### config.mk
export PLATFORM = ihp-sg13g2
export DESIGN_NAME = noc_msg_arbiter
export DESIGN_NICKNAME = d
export VERILOG_FILES = /design/src/rtl/noc_msg_arbiter.sv
export SDC_FILE = /design/constraint.sdc
export NUM_CORES = 1
export LEC_CHECK = 0
export CORE_MARGIN = 18
export CORE_UTILIZATION = 50
export CTS_CLUSTER_DIAMETER = 50
export DETAILED_ROUTE_END_ITERATION = 7
export DONT_BUFFER_PORTS = 1
export GPL_TIMING_DRIVEN = 1
export PLACE_DENSITY = 0.68
export SKIP_LAST_GASP = 1
export SLEW_MARGIN = 20
export SYNTH_ARGS = -nofsm -noshare
export SYNTH_HDL_FRONTEND = slang
export SYNTH_SLANG_ARGS = --single-unit
### constraint.sdc
create_clock -name clk -period 1.5 [get_ports clk]
set_input_delay 0.375 -clock clk [delete_from_list [all_inputs] [get_ports clk]]
set_output_delay 0.375 -clock clk [all_outputs]
set_load 0.01 [all_outputs]
### src/rtl/noc_msg_arbiter.sv
// Round-robin N_REQ:1 outbound mux and ID-routed inbound demux for a P2P message FIFO; req->fifo_out_rdy 1 cycle, fifo_in_rdy->req_in_rdy 1 cycle.
// Both sides wait indefinitely on the peer's ack; NOC_ARB_SRC_STAMP_EN overwrites the outbound ID field with the grant index.
module noc_msg_arbiter #(
    parameter int N_REQ = 4,
    parameter int W_MSG = 64,
    parameter int W_ID  = 2
) (
    input  logic                   clk,
    input  logic                   rst,
    input  logic [N_REQ-1:0]       req_out_rdy,
    input  logic [N_REQ*W_MSG-1:0] req_out_msg,
    output logic [N_REQ-1:0]       req_out_ack,
    output logic [N_REQ-1:0]       req_in_rdy,
    output logic [W_MSG-1:0]       req_in_msg,
    input  logic [N_REQ-1:0]       req_in_ack,
    output logic                   fifo_out_rdy,
    output logic [W_MSG-1:0]       fifo_out_msg,
    input  logic                   fifo_out_ack,
    input  logic                   fifo_in_rdy,
    input  logic [W_MSG-1:0]       fifo_in_msg,
    output logic                   fifo_in_ack,
    output logic [7:0]             drop_cnt,
    output logic                   busy
);
    localparam int IW = (N_REQ > 1) ? $clog2(N_REQ) : 1;
    localparam logic [IW-1:0] LAST = IW'(N_REQ - 1);

    typedef enum logic [1:0] {O_IDLE, O_SEND, O_DONE} o_state_t;
    typedef enum logic [1:0] {I_IDLE, I_DELIVER, I_POP, I_GAP} i_state_t;

    o_state_t          o_state_q, o_state_d;
    logic [IW-1:0]     ptr_q, ptr_d;
    logic [IW-1:0]     grant_q, grant_d;
    logic [W_MSG-1:0]  out_msg_q, out_msg_d;
    logic              out_rdy_q, out_rdy_d;
    logic [N_REQ-1:0]  out_ack_q, out_ack_d;

    i_state_t          i_state_q, i_state_d;
    logic [W_MSG-1:0]  in_msg_q, in_msg_d;
    logic [N_REQ-1:0]  in_rdy_q, in_rdy_d;
    logic              in_ack_q, in_ack_d;
    logic [7:0]        drop_q, drop_d;
    logic              busy_q, busy_d;

    logic              pick_vld;
    logic [IW-1:0]     pick;
    logic [W_MSG-1:0]  pick_msg;
    logic [W_ID-1:0]   in_id;
    logic [N_REQ-1:0]  in_hit;
    logic              in_id_ok;

    // Round-robin search: lowest requester at or above ptr wins, else lowest below ptr.
    // Loops run high-to-low so the last assignment is the lowest match.
    always_comb begin
        pick_vld = 1'b0;
        pick     = '0;
        for (int k = N_REQ - 1; k >= 0; k--) begin
            if (req_out_rdy[k] && (IW'(k) < ptr_q)) begin
                pick_vld = 1'b1;
                pick     = IW'(k);
            end
        end
        for (int k = N_REQ - 1; k >= 0; k--) begin
            if (req_out_rdy[k] && (IW'(k) >= ptr_q)) begin
                pick_vld = 1'b1;
                pick     = IW'(k);
            end
        end
    end

    always_comb begin
        pick_msg = '0;
        for (int k = 0; k < N_REQ; k++) begin
            if (pick == IW'(k)) begin
                pick_msg = req_out_msg[k*W_MSG +: W_MSG];
            end
        end
`ifdef NOC_ARB_SRC_STAMP_EN
        pick_msg[W_MSG-1 -: W_ID] = W_ID'(pick);
`endif
    end

    // Outbound FSM
    always_comb begin
        o_state_d = o_state_q;
        ptr_d     = ptr_q;
        grant_d   = grant_q;
        out_msg_d = out_msg_q;
        out_rdy_d = out_rdy_q;
        out_ack_d = '0;
        case (o_state_q)
            O_IDLE: begin
                if (pick_vld) begin
                    grant_d   = pick;
                    out_msg_d = pick_msg;
                    out_rdy_d = 1'b1;
                    o_state_d = O_SEND;
                end
            end
            O_SEND: begin
                if (fifo_out_ack) begin
                    out_rdy_d = 1'b0;
                    o_state_d = O_DONE;
                    for (int k = 0; k < N_REQ; k++) begin
                        out_ack_d[k] = (grant_q == IW'(k));
                    end
                end
            end
            O_DONE: begin
                ptr_d     = (grant_q == LAST) ? '0 : grant_q + 1'b1;
                o_state_d = O_IDLE;
            end
            default: o_state_d = O_IDLE;
        endcase
    end

    // ID decode doubles as the validity check: no hit means the ID names no requester.
    always_comb begin
        in_id    = fifo_in_msg[W_MSG-1 -: W_ID];
        in_hit   = '0;
        in_id_ok = 1'b0;
        for (int k = 0; k < N_REQ; k++) begin
            if (in_id == W_ID'(k)) begin
                in_hit[k] = 1'b1;
                in_id_ok  = 1'b1;
            end
        end
    end

    // Inbound FSM
    always_comb begin
        i_state_d = i_state_q;
        in_msg_d  = in_msg_q;
        in_rdy_d  = in_rdy_q;
        in_ack_d  = 1'b0;
        drop_d    = drop_q;
        case (i_state_q)
            I_IDLE: begin
                if (fifo_in_rdy) begin
                    in_msg_d = fifo_in_msg;
                    if (in_id_ok) begin
                        in_rdy_d  = in_hit;
                        i_state_d = I_DELIVER;
                    end else begin
                        if (drop_q != 8'hFF) begin
                            drop_d = drop_q + 8'd1;
                        end
                        in_ack_d  = 1'b1;
                        i_state_d = I_POP;
                    end
                end
            end
            I_DELIVER: begin
                // Acks from requesters other than the addressed one are ignored.
                if (|(req_in_ack & in_rdy_q)) begin
                    in_rdy_d  = '0;
                    in_ack_d  = 1'b1;
                    i_state_d = I_POP;
                end
            end
            I_POP:   i_state_d = I_GAP;
            I_GAP:   i_state_d = I_IDLE;
            default: i_state_d = I_IDLE;
        endcase
    end

    always_comb begin
        busy_d = (o_state_d != O_IDLE) || (i_state_d != I_IDLE);
    end

    always_ff @(posedge clk) begin
        if (rst) begin
            o_state_q <= O_IDLE;
            ptr_q     <= '0;
            grant_q   <= '0;
            out_msg_q <= '0;
            out_rdy_q <= 1'b0;
            out_ack_q <= '0;
            i_state_q <= I_IDLE;
            in_msg_q  <= '0;
            in_rdy_q  <= '0;
            in_ack_q  <= 1'b0;
            drop_q    <= '0;
            busy_q    <= 1'b0;
        end else begin
            o_state_q <= o_state_d;
            ptr_q     <= ptr_d;
            grant_q   <= grant_d;
            out_msg_q <= out_msg_d;
            out_rdy_q <= out_rdy_d;
            out_ack_q <= out_ack_d;
            i_state_q <= i_state_d;
            in_msg_q  <= in_msg_d;
            in_rdy_q  <= in_rdy_d;
            in_ack_q  <= in_ack_d;
            drop_q    <= drop_d;
            busy_q    <= busy_d;
        end
    end

    assign fifo_out_rdy = out_rdy_q;
    assign fifo_out_msg = out_msg_q;
    assign req_out_ack  = out_ack_q;
    assign req_in_rdy   = in_rdy_q;
    assign req_in_msg   = in_msg_q;
    assign fifo_in_ack  = in_ack_q;
    assign drop_cnt     = drop_q;
    assign busy         = busy_q;

endmodule

== Yosys cells after proc, flatten, opt, wreduce, memory -nomap -nowiden ==
Cells that the tools add are included.

* Flip-flop bits (word level): 155
* Bits in latches: 0
* Bits in writable memories: 0
* Memory bits (read-only): 0
* Input bits: 332
* Word-level logic and storage cells: 111
* Memories kept: 0

* $add $sub $neg: 2
* Multipliers: 0
* Div/mod/pow operators: 0
* $lt $le $gt $ge: 6
* Equal/unequal tests: 20
* Shift operators: 0
* Multiplexer cells: 44
* Bitwise operators: 4
* Reduce and logical (&&, ||, !) cells: 23

{| class="wikitable"
|+ Operator list
! cell !! count
|-
| $mux 64 || 4
|-
| $mux 2 || 13
|-
| $mux 1 || 19
|-
| $eq 2x2->1 const B || 9
|-
| $mux 4 || 3
|-
| $eq 2x1->1 const B || 5
|-
| $logic_not 2->1 || 5
|-
| $ne 2x2->1 const B || 5
|-
| $add 8x1->8 const B || 1
|-
| $ne 8x8->1 const B || 1
|-
| $pmux 2 s4 || 1
|-
| $pmux 4 s2 || 1
|-
| $reduce_and 4->1 || 2
|-
| $reduce_bool 2->1 || 4
|-
| $logic_and 1x1->1 || 6
|-
| $and 4x4->4 || 1
|-
| $ge 1x2->1 const A || 2
|-
| $lt 1x2->1 const A || 2
|-
| $pmux 1 s2 || 2
|-
| $pmux 2 s2 || 1
|-
| $reduce_and 2->1 || 2
|-
| $reduce_or 4->1 || 1
|-
| $not 1->1 || 3
|-
| $reduce_and 3->1 || 1
|-
| other kinds (5) || 5
|}

== Logic depth before layout (Yosys ltp) ==
Gate-level depths: netlist of the first run.

* Word-level depth: 14
* Depth in mapped cells: 9
* Depth with buffers taken out: 5

== Worst setup path before layout of the first run ==
No wires, ideal clock.

* Path type: input -> register
* Start: in req_out_rdy[0]
* End: reg out_msg_q[0], in the netlist fifo_out_msg[0]
* Arrival: 1.225 ns
* Data required time: 1.373 ns
* Slack: 0.148 ns
* Stages: 8
* Path buffers: 3
* Path through: buf_8 > nor2b_2 > a221oi_1 > a221oi_1 > buf_8 > buf_8 > a221oi_1 > a21oi_1

* Cells in the longest elaborated chain, start to end: 11
* Elaborated cells on any way between the ends: 21

{| class="wikitable"
|+ RTL lines
! element !! line !! RTL
|-
| start: declaration || 10 || <nowiki>input logic [N_REQ-1:0] req_out_rdy,</nowiki>
|-
| $logic_and 1x1->1 || 58 || <nowiki>if (req_out_rdy[k] && (IW'(k) < ptr_q)) begin</nowiki>
|-
| $mux 2 || 58 ||
|-
| $mux 2 (4 in a row) || 64 || <nowiki>if (req_out_rdy[k] && (IW'(k) >= ptr_q)) begin</nowiki>
|-
| $logic_not 2->1 || 74 || <nowiki>if (pick == IW'(k)) begin</nowiki>
|-
| $mux 64 (4 in a row) || 74 ||
|-
| end signal: assignment || 189 || <nowiki>out_msg_q <= out_msg_d;</nowiki>
|-
| end: declaration || 34 || <nowiki>logic [W_MSG-1:0] out_msg_q, out_msg_d;</nowiki>
|}

Parallel ways exist; a longest one is shown, timed or not.
A chain may end at the register's enable or synchronous reset.

== Worst setup path in the final report of the first run ==
* Start: reg ptr_q[0]
* End: reg out_msg_q[31], in the netlist fifo_out_msg[31]

* Cells in the longest elaborated chain, start to end: 14
* Elaborated cells on any way between the ends: 35

{| class="wikitable"
|+ RTL lines
! element !! line !! RTL
|-
| start: declaration || 32 || <nowiki>logic [IW-1:0] ptr_q, ptr_d;</nowiki>
|-
| start signal: assignment || 187 || <nowiki>ptr_q <= ptr_d;</nowiki>
|-
| $lt 2x2->1 || 58 ||
|-
| $logic_and 1x1->1 || 58 ||
|-
| $mux 2 (3 in a row) || 58 ||
|-
| $mux 2 (4 in a row) || 64 ||
|-
| $logic_not 2->1 || 74 ||
|-
| $mux 64 (4 in a row) || 74 ||
|}

Parallel ways exist; a longest one is shown, timed or not.

==> results.json, run 1 <==
{
  "crit_path_max_fanout": 8,
  "place_ws_ps": -39.5,
  "setup-tns-final_ps": 0,
  "slowest_stage": "sg13g2_dfrbpq_1",
  "outcome": "complete, but fails checks",
  "synth_top_area_share_pct": 48.3,
  "syn_inst": 995,
  "worst_setup_path_end_kind": "register",
  "number_of_buffers_and_inverters_on_the_critical_path": 3,
  "layout-area-overhead-vs-synth_pct": 21.0,
  "timing.setup.critical_path_class": "register to register",
  "final_layout_size_suffix_gt1_share_pct": 7.96,
  "via_per_instance_ratio": 6.15,
  "layout_worst_path_cycle_share_pct": 93.2,
  "cp_data_arrival_time_ps": 1640,
  "cts_max_level": 5,
  "grt_usage_pct": 12.7,
  "cts_max_path_buffers": 3,
  "timing.final.setup_violations": 0,
  "row_count": 45,
  "post_synth.cell_area_avg_um2": 15.0,
  "routedWlPerCell_um": 34.6,
  "io_buffers": 0,
  "dpl_cell_area_um2": 16400,
  "synthesis.yosys.warnings": 1,
  "fin_ws_ps": 102,
  "cp_data_required_time_ps": 1740,
  "dp.final_hpwl_um": 36700,
  "setup_repair_after_global_routing_missed_its_margin": "no",
  "clk_latency_ps": 370,
  "timing.critical_path.slowest_cell_delay_ps": 250,
  "hold-worst-slack_ps": 63.9,
  "antenna_left": 0,
  "synth_area_leader_cell": "sg13g2_dfrbpq_1",
  "grt_start_max_net_pins": 83,
  "power.density_nw_per_um2": 648,
  "drc_violation_total_after_the_first_tritonroute_iteration": 436,
  "hold_buffers": 0,
  "critical_path_depth": 8,
  "numCtsBuffers": 49,
  "final_area_um2": 18000,
  "router_iterations_before_antenna_repair": 5,
  "wl_metal3_um": 20600,
  "holdCritStartpoint": "rst",
  "antenna_diodes": 0,
  "violations": "max-fanout violations",
  "drcViolationCount": 0,
  "metal4RoutedLength_um": 1640,
  "totalWireLength_um": 43500,
  "cts.sinks": 147,
  "clk_pin_slew_ps": 30,
  "netlist-cell-type-count": 27,
  "dr_total_vias": 7731,
  "tritoncts_clock_tree": "built",
  "holdCritPathClass": "primary input to register",
  "die-height_um": 209,
  "ff2ff_path_depth": 8,
  "maxClockFrequency_ghz": 0.715,
  "mappedNetlistArea_um2": 14900,
  "global_route.overflow_total": 0,
  "layout_common_cells": "sg13g2_nand2_1 (198), sg13g2_o21ai_1 (193), sg13g2_tiehi (147)",
  "timing.rr.start": "ptr_q[0]",
  "fp.coreArea_um2": 29300,
  "slew_violations": 0,
  "clock-root-buffer": "sg13g2_buf_8",
  "path_cells": "and2_1 -> a22oi_1 -> a221oi_1 -> buf_8 -> buf_8 -> buf_1 -> a221oi_1 -> a21oi_1",
  "flip_flop_and_latch_count_after_synthesis": 147,
  "finalClockSkew_ps": 8.51,
  "fanout_violations": 1,
  "cap_viol_max_count": 0,
  "final-hold-violation-count": 0,
  "ys_top_cells_by_area": "sg13g2_dfrbpq_1 (48%), sg13g2_o21ai_1 (12%), sg13g2_nand2_1 (9.6%)",
  "nNetsFinal": 1578,
  "max_slew.worst_pin.slew_ps": 241,
  "startpoint_class_of_the_critical_path": "register",
  "min_delay_path_depth": 1,
  "die_w_um": 209,
  "design_power_total_mw": 11.7,
  "portion_of_the_post_synthesis_area_used_by_sequential_elements_pct": 48.3,
  "layout.core_utilization_pct": 61.5,
  "number_of_global_route_vias_before_repair": 7727,
  "global_route_wire_length_before_repair_um": 60200,
  "ff2ff_setup_slack_ps": 100,
  "placed_cells": 1192,
  "most_common_cell_after_layout_fill_and_taps_aside": "sg13g2_nand2_1",
  "ios": 479,
  "start_util_pct": 50.9,
  "path_delay_family": "compound AO/OA/AOI/OAI gates",
  "min_period_ps": 1400,
  "critical_path.reg2reg.endpoint": "fifo_out_msg[31]",
  "layout.cells.non_filler": 1257,
  "gp_routability_congestion": 0.662,
  "grt_antenna_before_repair": 0,
  "n_tap_cell": 0,
  "design.die.area_um2": 43500,
  "hold_path_endpoint": "req_in_msg[51]",
  "relSlewSlack_pct": 90.4,
  "ir_worst_vdd_mv": 9.61,
  "route.layer.metal2.wl_um": 21200,
  "power_leakage_nw": 797
}
## worst reg2reg max path, stage by stage (launching register included)
cell             delay [ps]
sg13g2_dfrbpq_1         250
sg13g2_and2_1           120
sg13g2_a22oi_1           70
sg13g2_a221oi_1         230
sg13g2_buf_8            150
sg13g2_buf_8             90
sg13g2_buf_1            160
sg13g2_a221oi_1         110
sg13g2_a21oi_1           90
## synthesized netlist by cell type
master / n
sg13g2_a22oi_1: 4
sg13g2_nor2b_1: 7
sg13g2_dfrbpq_1: 147
sg13g2_nand2b_1: 6
sg13g2_nor4_1: 5
sg13g2_a21oi_1: 140
sg13g2_o21ai_1: 193
sg13g2_xnor2_1: 1
sg13g2_nand4_1: 2
sg13g2_buf_8: 11
sg13g2_nor2b_2: 1
sg13g2_a221oi_1: 68
sg13g2_nand3_1: 1
sg13g2_nor3_1: 3
sg13g2_and2_1: 70
sg13g2_a21o_1: 1
sg13g2_inv_1: 9
sg13g2_or4_1: 1
sg13g2_nand2_1: 198
sg13g2_buf_2: 16
sg13g2_buf_1: 79
sg13g2_nor2_1: 25
sg13g2_buf_4: 3
sg13g2_tielo: 1
sg13g2_nand3b_1: 1
sg13g2_tiehi: 1
sg13g2_mux2_1: 1
## flip-flops by register name, indices dropped and copies added, names as in the netlist
signal        count
req_in_rdy        4
o_state_q         2
req_out_ack       4
req_in_msg       64
i_state_q         2
grant_q           2
fifo_out_msg     64
busy              1
fifo_out_rdy      1
ptr_q             2
fifo_in_ack       1
## power by group
group	internal [mW]	switching [mW]
Combinational	0.431	0.641
Clock	3.18	1.41
Sequential	5.75	0.277
## worst max-delay path by stage
stage / start / end
2_1_floorplan: req_out_rdy[0] / fifo_out_msg[0]
3_3_place_gp: req_out_rdy[0] / fifo_out_msg[32]
3_5_place_dp: req_out_rdy[0] / fifo_out_msg[32]
4_1_cts: ptr_q[1] / fifo_out_msg[35]
5_1_grt: ptr_q[1] / fifo_out_msg[29]
6_report: ptr_q[0] / fifo_out_msg[31]
## kinds of logic (layout without fill, tap and decap cells)
kind of cell,after synthesis,count (layout),synth area share (%)
AO/OA/AOI/OAI,406,406,27.3
XOR/XNOR,1,1,0.0974
buffers and inverters,118,227,7.18
flip-flops,147,147,48.3
multiplexers,1,1,0.122
other,2,155,0.0974
AND/OR/NAND/NOR,320,320,16.9
## cell type report
class                      count  area, um^2
multi-input combinational    728        6620
tie                          155        1120
inverter                       9        49.0
clock buffer                  49        1500
fill                        1588       11300
timing repair buffer         156        1460
sequential                   147        7200
clock inverter                13        70.8
## layer usage
metal / vias to the layer above / global-route usage, % / part of all wire, %
Metal1: 3972 / - / -
Metal4: 0 / 0.715 / 3.8
Metal3: 203 / 21.3 / 47
Metal2: 3556 / 29.5 / 49
Metal5: - / 0 / 0
## timing repair
action / in CTS / in global routing
setup endpoints to repair: 0 / 35
resized for setup: 0 / 5
setup buffers: 0 / 3
No activity file was read; power rests on OpenSTA's default activity.
==> run 2: changes to the inputs <==
- PLACE_DENSITY: 0.68 -> 0.7
- clock period: 1.5 -> 1.1 ns (I/O delays scaled with it)
==> results.json, run 2 (synthesis gave the netlist of run 1 again) <==
{
  "setup_repair_after_global_routing_missed_its_margin": "yes",
  "ios": 479,
  "clk_pin_slew_ps": 30,
  "dp.final_hpwl_um": 36900,
  "layout.core_utilization_pct": 70.7,
  "via_per_instance_ratio": 6.42,
  "critical_path.reg2reg.endpoint": "fifo_out_msg[54]",
  "max_slew.worst_pin.slew_ps": 514,
  "cap_viol_max_count": 0,
  "totalWireLength_um": 50300,
  "final_area_um2": 20700,
  "layout_common_cells": "sg13g2_o21ai_1 (193), sg13g2_nand2_1 (165), sg13g2_tiehi (147)",
  "outcome": "complete, but fails checks",
  "ir_worst_vdd_mv": 14.3,
  "gp_routability_congestion": 0.693,
  "router_iterations_before_antenna_repair": 5,
  "cts_max_path_buffers": 3,
  "maxClockFrequency_ghz": 0.803,
  "routedWlPerCell_um": 36.7,
  "die-height_um": 209,
  "power.density_nw_per_um2": 803,
  "placed_cells": 1205,
  "global_route.overflow_total": 0,
  "fin_ws_ps": -145,
  "timing.final.setup_violations": 64,
  "row_count": 45,
  "antenna_diodes": 0,
  "design_power_total_mw": 16.6,
  "clk_latency_ps": 370,
  "dpl_cell_area_um2": 17000,
  "cts.sinks": 147,
  "grt_util_metal4_pct": 0.869,
  "timing.rr.start": "ptr_q[0]",
  "most_common_cell_after_layout_fill_and_taps_aside": "sg13g2_o21ai_1",
  "gr-max-usage-layer": "Metal2",
  "global_route_wire_length_before_repair_um": 67400,
  "cp_data_required_time_ps": 1340,
  "ff2ff_setup_slack_ps": -150,
  "metal3_layer_usage_reported_by_global_route_pct": 23.0,
  "start_util_pct": 50.9,
  "number_of_global_route_vias_before_repair": 8451,
  "crit_path_max_fanout": 8,
  "hold_path_endpoint": "grant_q[1]",
  "layout_worst_path_cycle_share_pct": 113,
  "final_layout_size_suffix_gt1_share_pct": 15.2,
  "io_buffers": 0,
  "grtUsagemetal2_pct": 33.4,
  "grt_start_max_net_pins": 72,
  "place_ws_ps": -294,
  "cp_data_arrival_time_ps": 1490,
  "holdCritPathClass": "primary input to register",
  "design.die.area_um2": 43500,
  "violations": "negative hold slack, max-fanout violations, negative setup slack",
  "numCtsBuffers": 49,
  "setup-tns-final_ps": -7030,
  "die_w_um": 209,
  "layout-area-overhead-vs-synth_pct": 39.0,
  "grt_usage_pct": 14.0,
  "drcViolationCount": 0,
  "relSlewSlack_pct": 79.5,
  "holdCritStartpoint": "rst",
  "power_leakage_nw": 711,
  "slew_violations": 0,
  "clock-root-buffer": "sg13g2_buf_8",
  "timing.setup.critical_path_class": "register to register",
  "fp.coreArea_um2": 29300,
  "startpoint_class_of_the_critical_path": "register",
  "grt_antenna_before_repair": 0,
  "antenna_left": 0,
  "layout.cells.non_filler": 1373,
  "ff2ff_path_depth": 8,
  "finalClockSkew_ps": 4.44,
  "nNetsFinal": 1694,
  "min_period_ps": 1250,
  "dr_total_vias": 8815,
  "tritoncts_clock_tree": "built",
  "hold-worst-slack_ps": -27.2,
  "worst_setup_path_end_kind": "register",
  "n_tap_cell": 0,
  "final-hold-violation-count": 8,
  "fanout_violations": 3,
  "cts_max_level": 5,
  "min_delay_path_depth": 1,
  "drc_violation_total_after_the_first_tritonroute_iteration": 630
}
[run 2: timing repair]
action / CTS / global route
endpoints found under the hold margin: 61 / 40
pin swaps: 58 / 15
hold buffers: 62 / 27
setup endpoints to repair: 65 / 105
cloned: 0 / 0
resized for setup: 87 / 14
setup buffers: 12 / 2
[run 2: metal layers]
layer / up-vias / wire length (um) / part of all wire [%]
Metal5: - / 36 / 0.072
Metal4: 9 / 3580 / 7.1
Metal3: 439 / 22900 / 45
Metal2: 4163 / 23800 / 47
Metal1: 4204 / - / -
[run 2: how the worst max path moves through the flow]
stage / startpoint / to / slack (ps)
after CTS: ptr_q[1] / fifo_out_msg[46] / -150
after detailed placement: req_out_rdy[3] / fifo_out_msg[38] / -290
after floorplan: req_out_rdy[0] / fifo_out_msg[0] / -150
after global placement: req_out_rdy[3] / fifo_out_msg[38] / -240
after global routing: ptr_q[1] / fifo_out_msg[54] / -270
final: ptr_q[0] / fifo_out_msg[54] / -150
[run 2: where the power goes]
| group | internal (mW) | switching (mW) | total, mW |
|---|---|---|---|
| Sequential | 7.84 | 0.392 | 8.23 |
| Combinational | 1.02 | 1.08 | 2.10 |
| Clock | 4.34 | 1.96 | 6.31 |
[run 2: critical path, cell delays in order (launching register included)]
cell	delay, ps
sg13g2_dfrbpq_2	220
sg13g2_and2_1	100
sg13g2_a22oi_1	80
sg13g2_a221oi_1	200
sg13g2_buf_4	210
sg13g2_buf_8	110
sg13g2_buf_1	70
sg13g2_a221oi_1	60
sg13g2_a21oi_1	70
[run 2: area by class of cell]
class / instances / area [um^2]
Fill cell: 1334 / 8580
Clock buffer: 49 / 1500
Timing Repair Buffer: 272 / 3920
Inverter: 9 / 49.0
Sequential cell: 147 / 7210
Multi-Input combinational cell: 728 / 6860
Tie cell: 155 / 1120
Clock inverter: 13 / 70.8
==> run 3: changes to the inputs <==
- CORE_UTILIZATION: 50 -> 57
- CTS_CLUSTER_DIAMETER: 50 -> 200
- PLACE_DENSITY: 0.7 -> 0.79
==> results.json, run 3 (synthesis gave the netlist of run 1 again) <==
{
  "global_route.overflow_total": 0,
  "grt_usage_pct": 15.4,
  "final_area_um2": 20900,
  "io_buffers": 0,
  "routedWlPerCell_um": 38.7,
  "n_tap_cell": 0,
  "die-height_um": 198,
  "fp.coreArea_um2": 25600,
  "cts_max_path_buffers": 3,
  "fin_ws_ps": -409,
  "final_layout_size_suffix_gt1_share_pct": 14.0,
  "antenna_left": 0,
  "ios": 479,
  "power.density_nw_per_um2": 806,
  "min_period_ps": 1510,
  "antenna_diodes": 0,
  "clk_latency_ps": 370,
  "grt_start_max_net_pins": 72,
  "fillerInstances": 888,
  "dr_total_vias": 9578,
  "worst_setup_path_end_kind": "register",
  "layout_common_cells": "sg13g2_o21ai_1 (193), sg13g2_nand2_1 (177), sg13g2_tiehi (147)",
  "hold-worst-slack_ps": 14.4,
  "violations": "max-fanout violations, negative setup slack",
  "timing.setup.critical_path_class": "register to register",
  "totalWireLength_um": 53800,
  "start_util_pct": 58.2,
  "cts_max_level": 5,
  "final-hold-violation-count": 0,
  "place_ws_ps": -330,
  "power_leakage_nw": 501,
  "relSlewSlack_pct": 75.5,
  "gp_routability_congestion": 0.673,
  "startpoint_class_of_the_critical_path": "register",
  "die_w_um": 198,
  "setup_repair_after_global_routing_missed_its_margin": "yes",
  "grt_antenna_before_repair": 0,
  "slew_violations": 0,
  "outcome": "complete, but fails checks",
  "nNetsFinal": 1711,
  "finalClockSkew_ps": 8.03,
  "max_slew.worst_pin.slew_ps": 615,
  "layout_worst_path_cycle_share_pct": 137,
  "maxClockFrequency_ghz": 0.663,
  "clk_pin_slew_ps": 30,
  "row_count": 42,
  "fanout_violations": 3,
  "ir_worst_vdd_mv": 20.5,
  "cts.sinks": 147,
  "most_common_cell_after_layout_fill_and_taps_aside": "sg13g2_o21ai_1",
  "design_power_total_mw": 16.9,
  "cp_data_required_time_ps": 1350,
  "setup-tns-final_ps": -18870,
  "drcViolationCount": 0,
  "clock-root-buffer": "sg13g2_buf_8",
  "cap_viol_max_count": 0,
  "number_of_global_route_vias_before_repair": 8384,
  "holdCritPathClass": "primary input to register",
  "numCtsBuffers": 49,
  "global_route_wire_length_before_repair_um": 67100,
  "dp.final_hpwl_um": 36000,
  "dpl_cell_area_um2": 16800,
  "design.die.area_um2": 39100,
  "cp_data_arrival_time_ps": 1760,
  "timing.final.setup_violations": 74,
  "layout-area-overhead-vs-synth_pct": 40.5,
  "via_per_instance_ratio": 6.89,
  "tritoncts_clock_tree": "built",
  "drc_violation_total_after_the_first_tritonroute_iteration": 788,
  "router_iterations_before_antenna_repair": 5,
  "crit_path_max_fanout": 7
}
[run 3: changes by cell type in the layout (fill, tap and decap cells not counted), moves of 2 or more]
cell | previous run | this run
sg13g2_buf_2 | 32 | 48
sg13g2_buf_4 | 23 | 10
sg13g2_nand2_1 | 165 | 177
sg13g2_nand2_2 | 33 | 21
sg13g2_buf_16 | 24 | 30
sg13g2_a21oi_1 | 123 | 128
sg13g2_a21oi_2 | 17 | 12
sg13g2_buf_1 | 83 | 88
sg13g2_dlygate4sd3_1 | 89 | 94
sg13g2_buf_8 | 70 | 68
[run 3: layout make-up]
cell class              instances  area [um^2]  area share (%)
flip-flops and latches        147         7200            34.4
tie cells                     155         1120            5.37
inverters                       9         49.0           0.234
clock inverters                13         70.8           0.338
multi-input cells             728         6770            32.3
clock buffers                  49         1500            7.18
repair buffers                289         4210            20.1
[run 3: layer usage]
layer   wire (um)  GRT usage (%)  vias up
Metal1          -              -     4249
Metal2      24900           37.5     4564
Metal5        208              0        -
Metal4       5170           1.13       35
Metal3      23500           24.6      730
[run 3: power by group]
| group | internal [mW] | switching, mW | total [mW] |
|---|---|---|---|
| clock network | 4.35 | 2.06 | 6.41 |
| registers | 7.84 | 0.397 | 8.23 |
| logic | 1.08 | 1.15 | 2.23 |
[run 3: through the flow]
step	utilization, %	instances
after floorplan	-	1148
after global placement	65.6	1211
after detailed placement	65.6	1211
after CTS	76.6	1321
after global routing	81.8	1390
final	81.8	1390
[run 3: final timing paths]
path	from	to	slack [ps]	depth (start not counted)
worst max-delay path	ptr_q[0]	fifo_out_msg[5]	-410	10
worst min-delay path	req_out_msg[86]	fifo_out_msg[22]	10	2
worst max register to register	ptr_q[0]	fifo_out_msg[5]	-410	10
worst min register to register	grant_q[0]	req_out_ack[2]	320	1
[run 3: critical path, stage by stage (launching register included)]
cell and delay (ps):
sg13g2_dfrbpq_2 220, sg13g2_nor2b_2 50, sg13g2_a221oi_1 220, sg13g2_a221oi_1 190, sg13g2_buf_2 140, sg13g2_buf_16 90, sg13g2_buf_16 80, sg13g2_buf_4 80
sg13g2_buf_16 70, sg13g2_a221oi_1 150, sg13g2_a21oi_1 90
[run 3: what timing repair did]
action / in CTS / in global routing
hold buffers: 33 / 61
hold endpoints to repair: 51 / 77
endpoints found under the setup margin: 64 / 93
setup buffers: 16 / 8
pin swaps: 47 / 34
resized for setup: 68 / 45
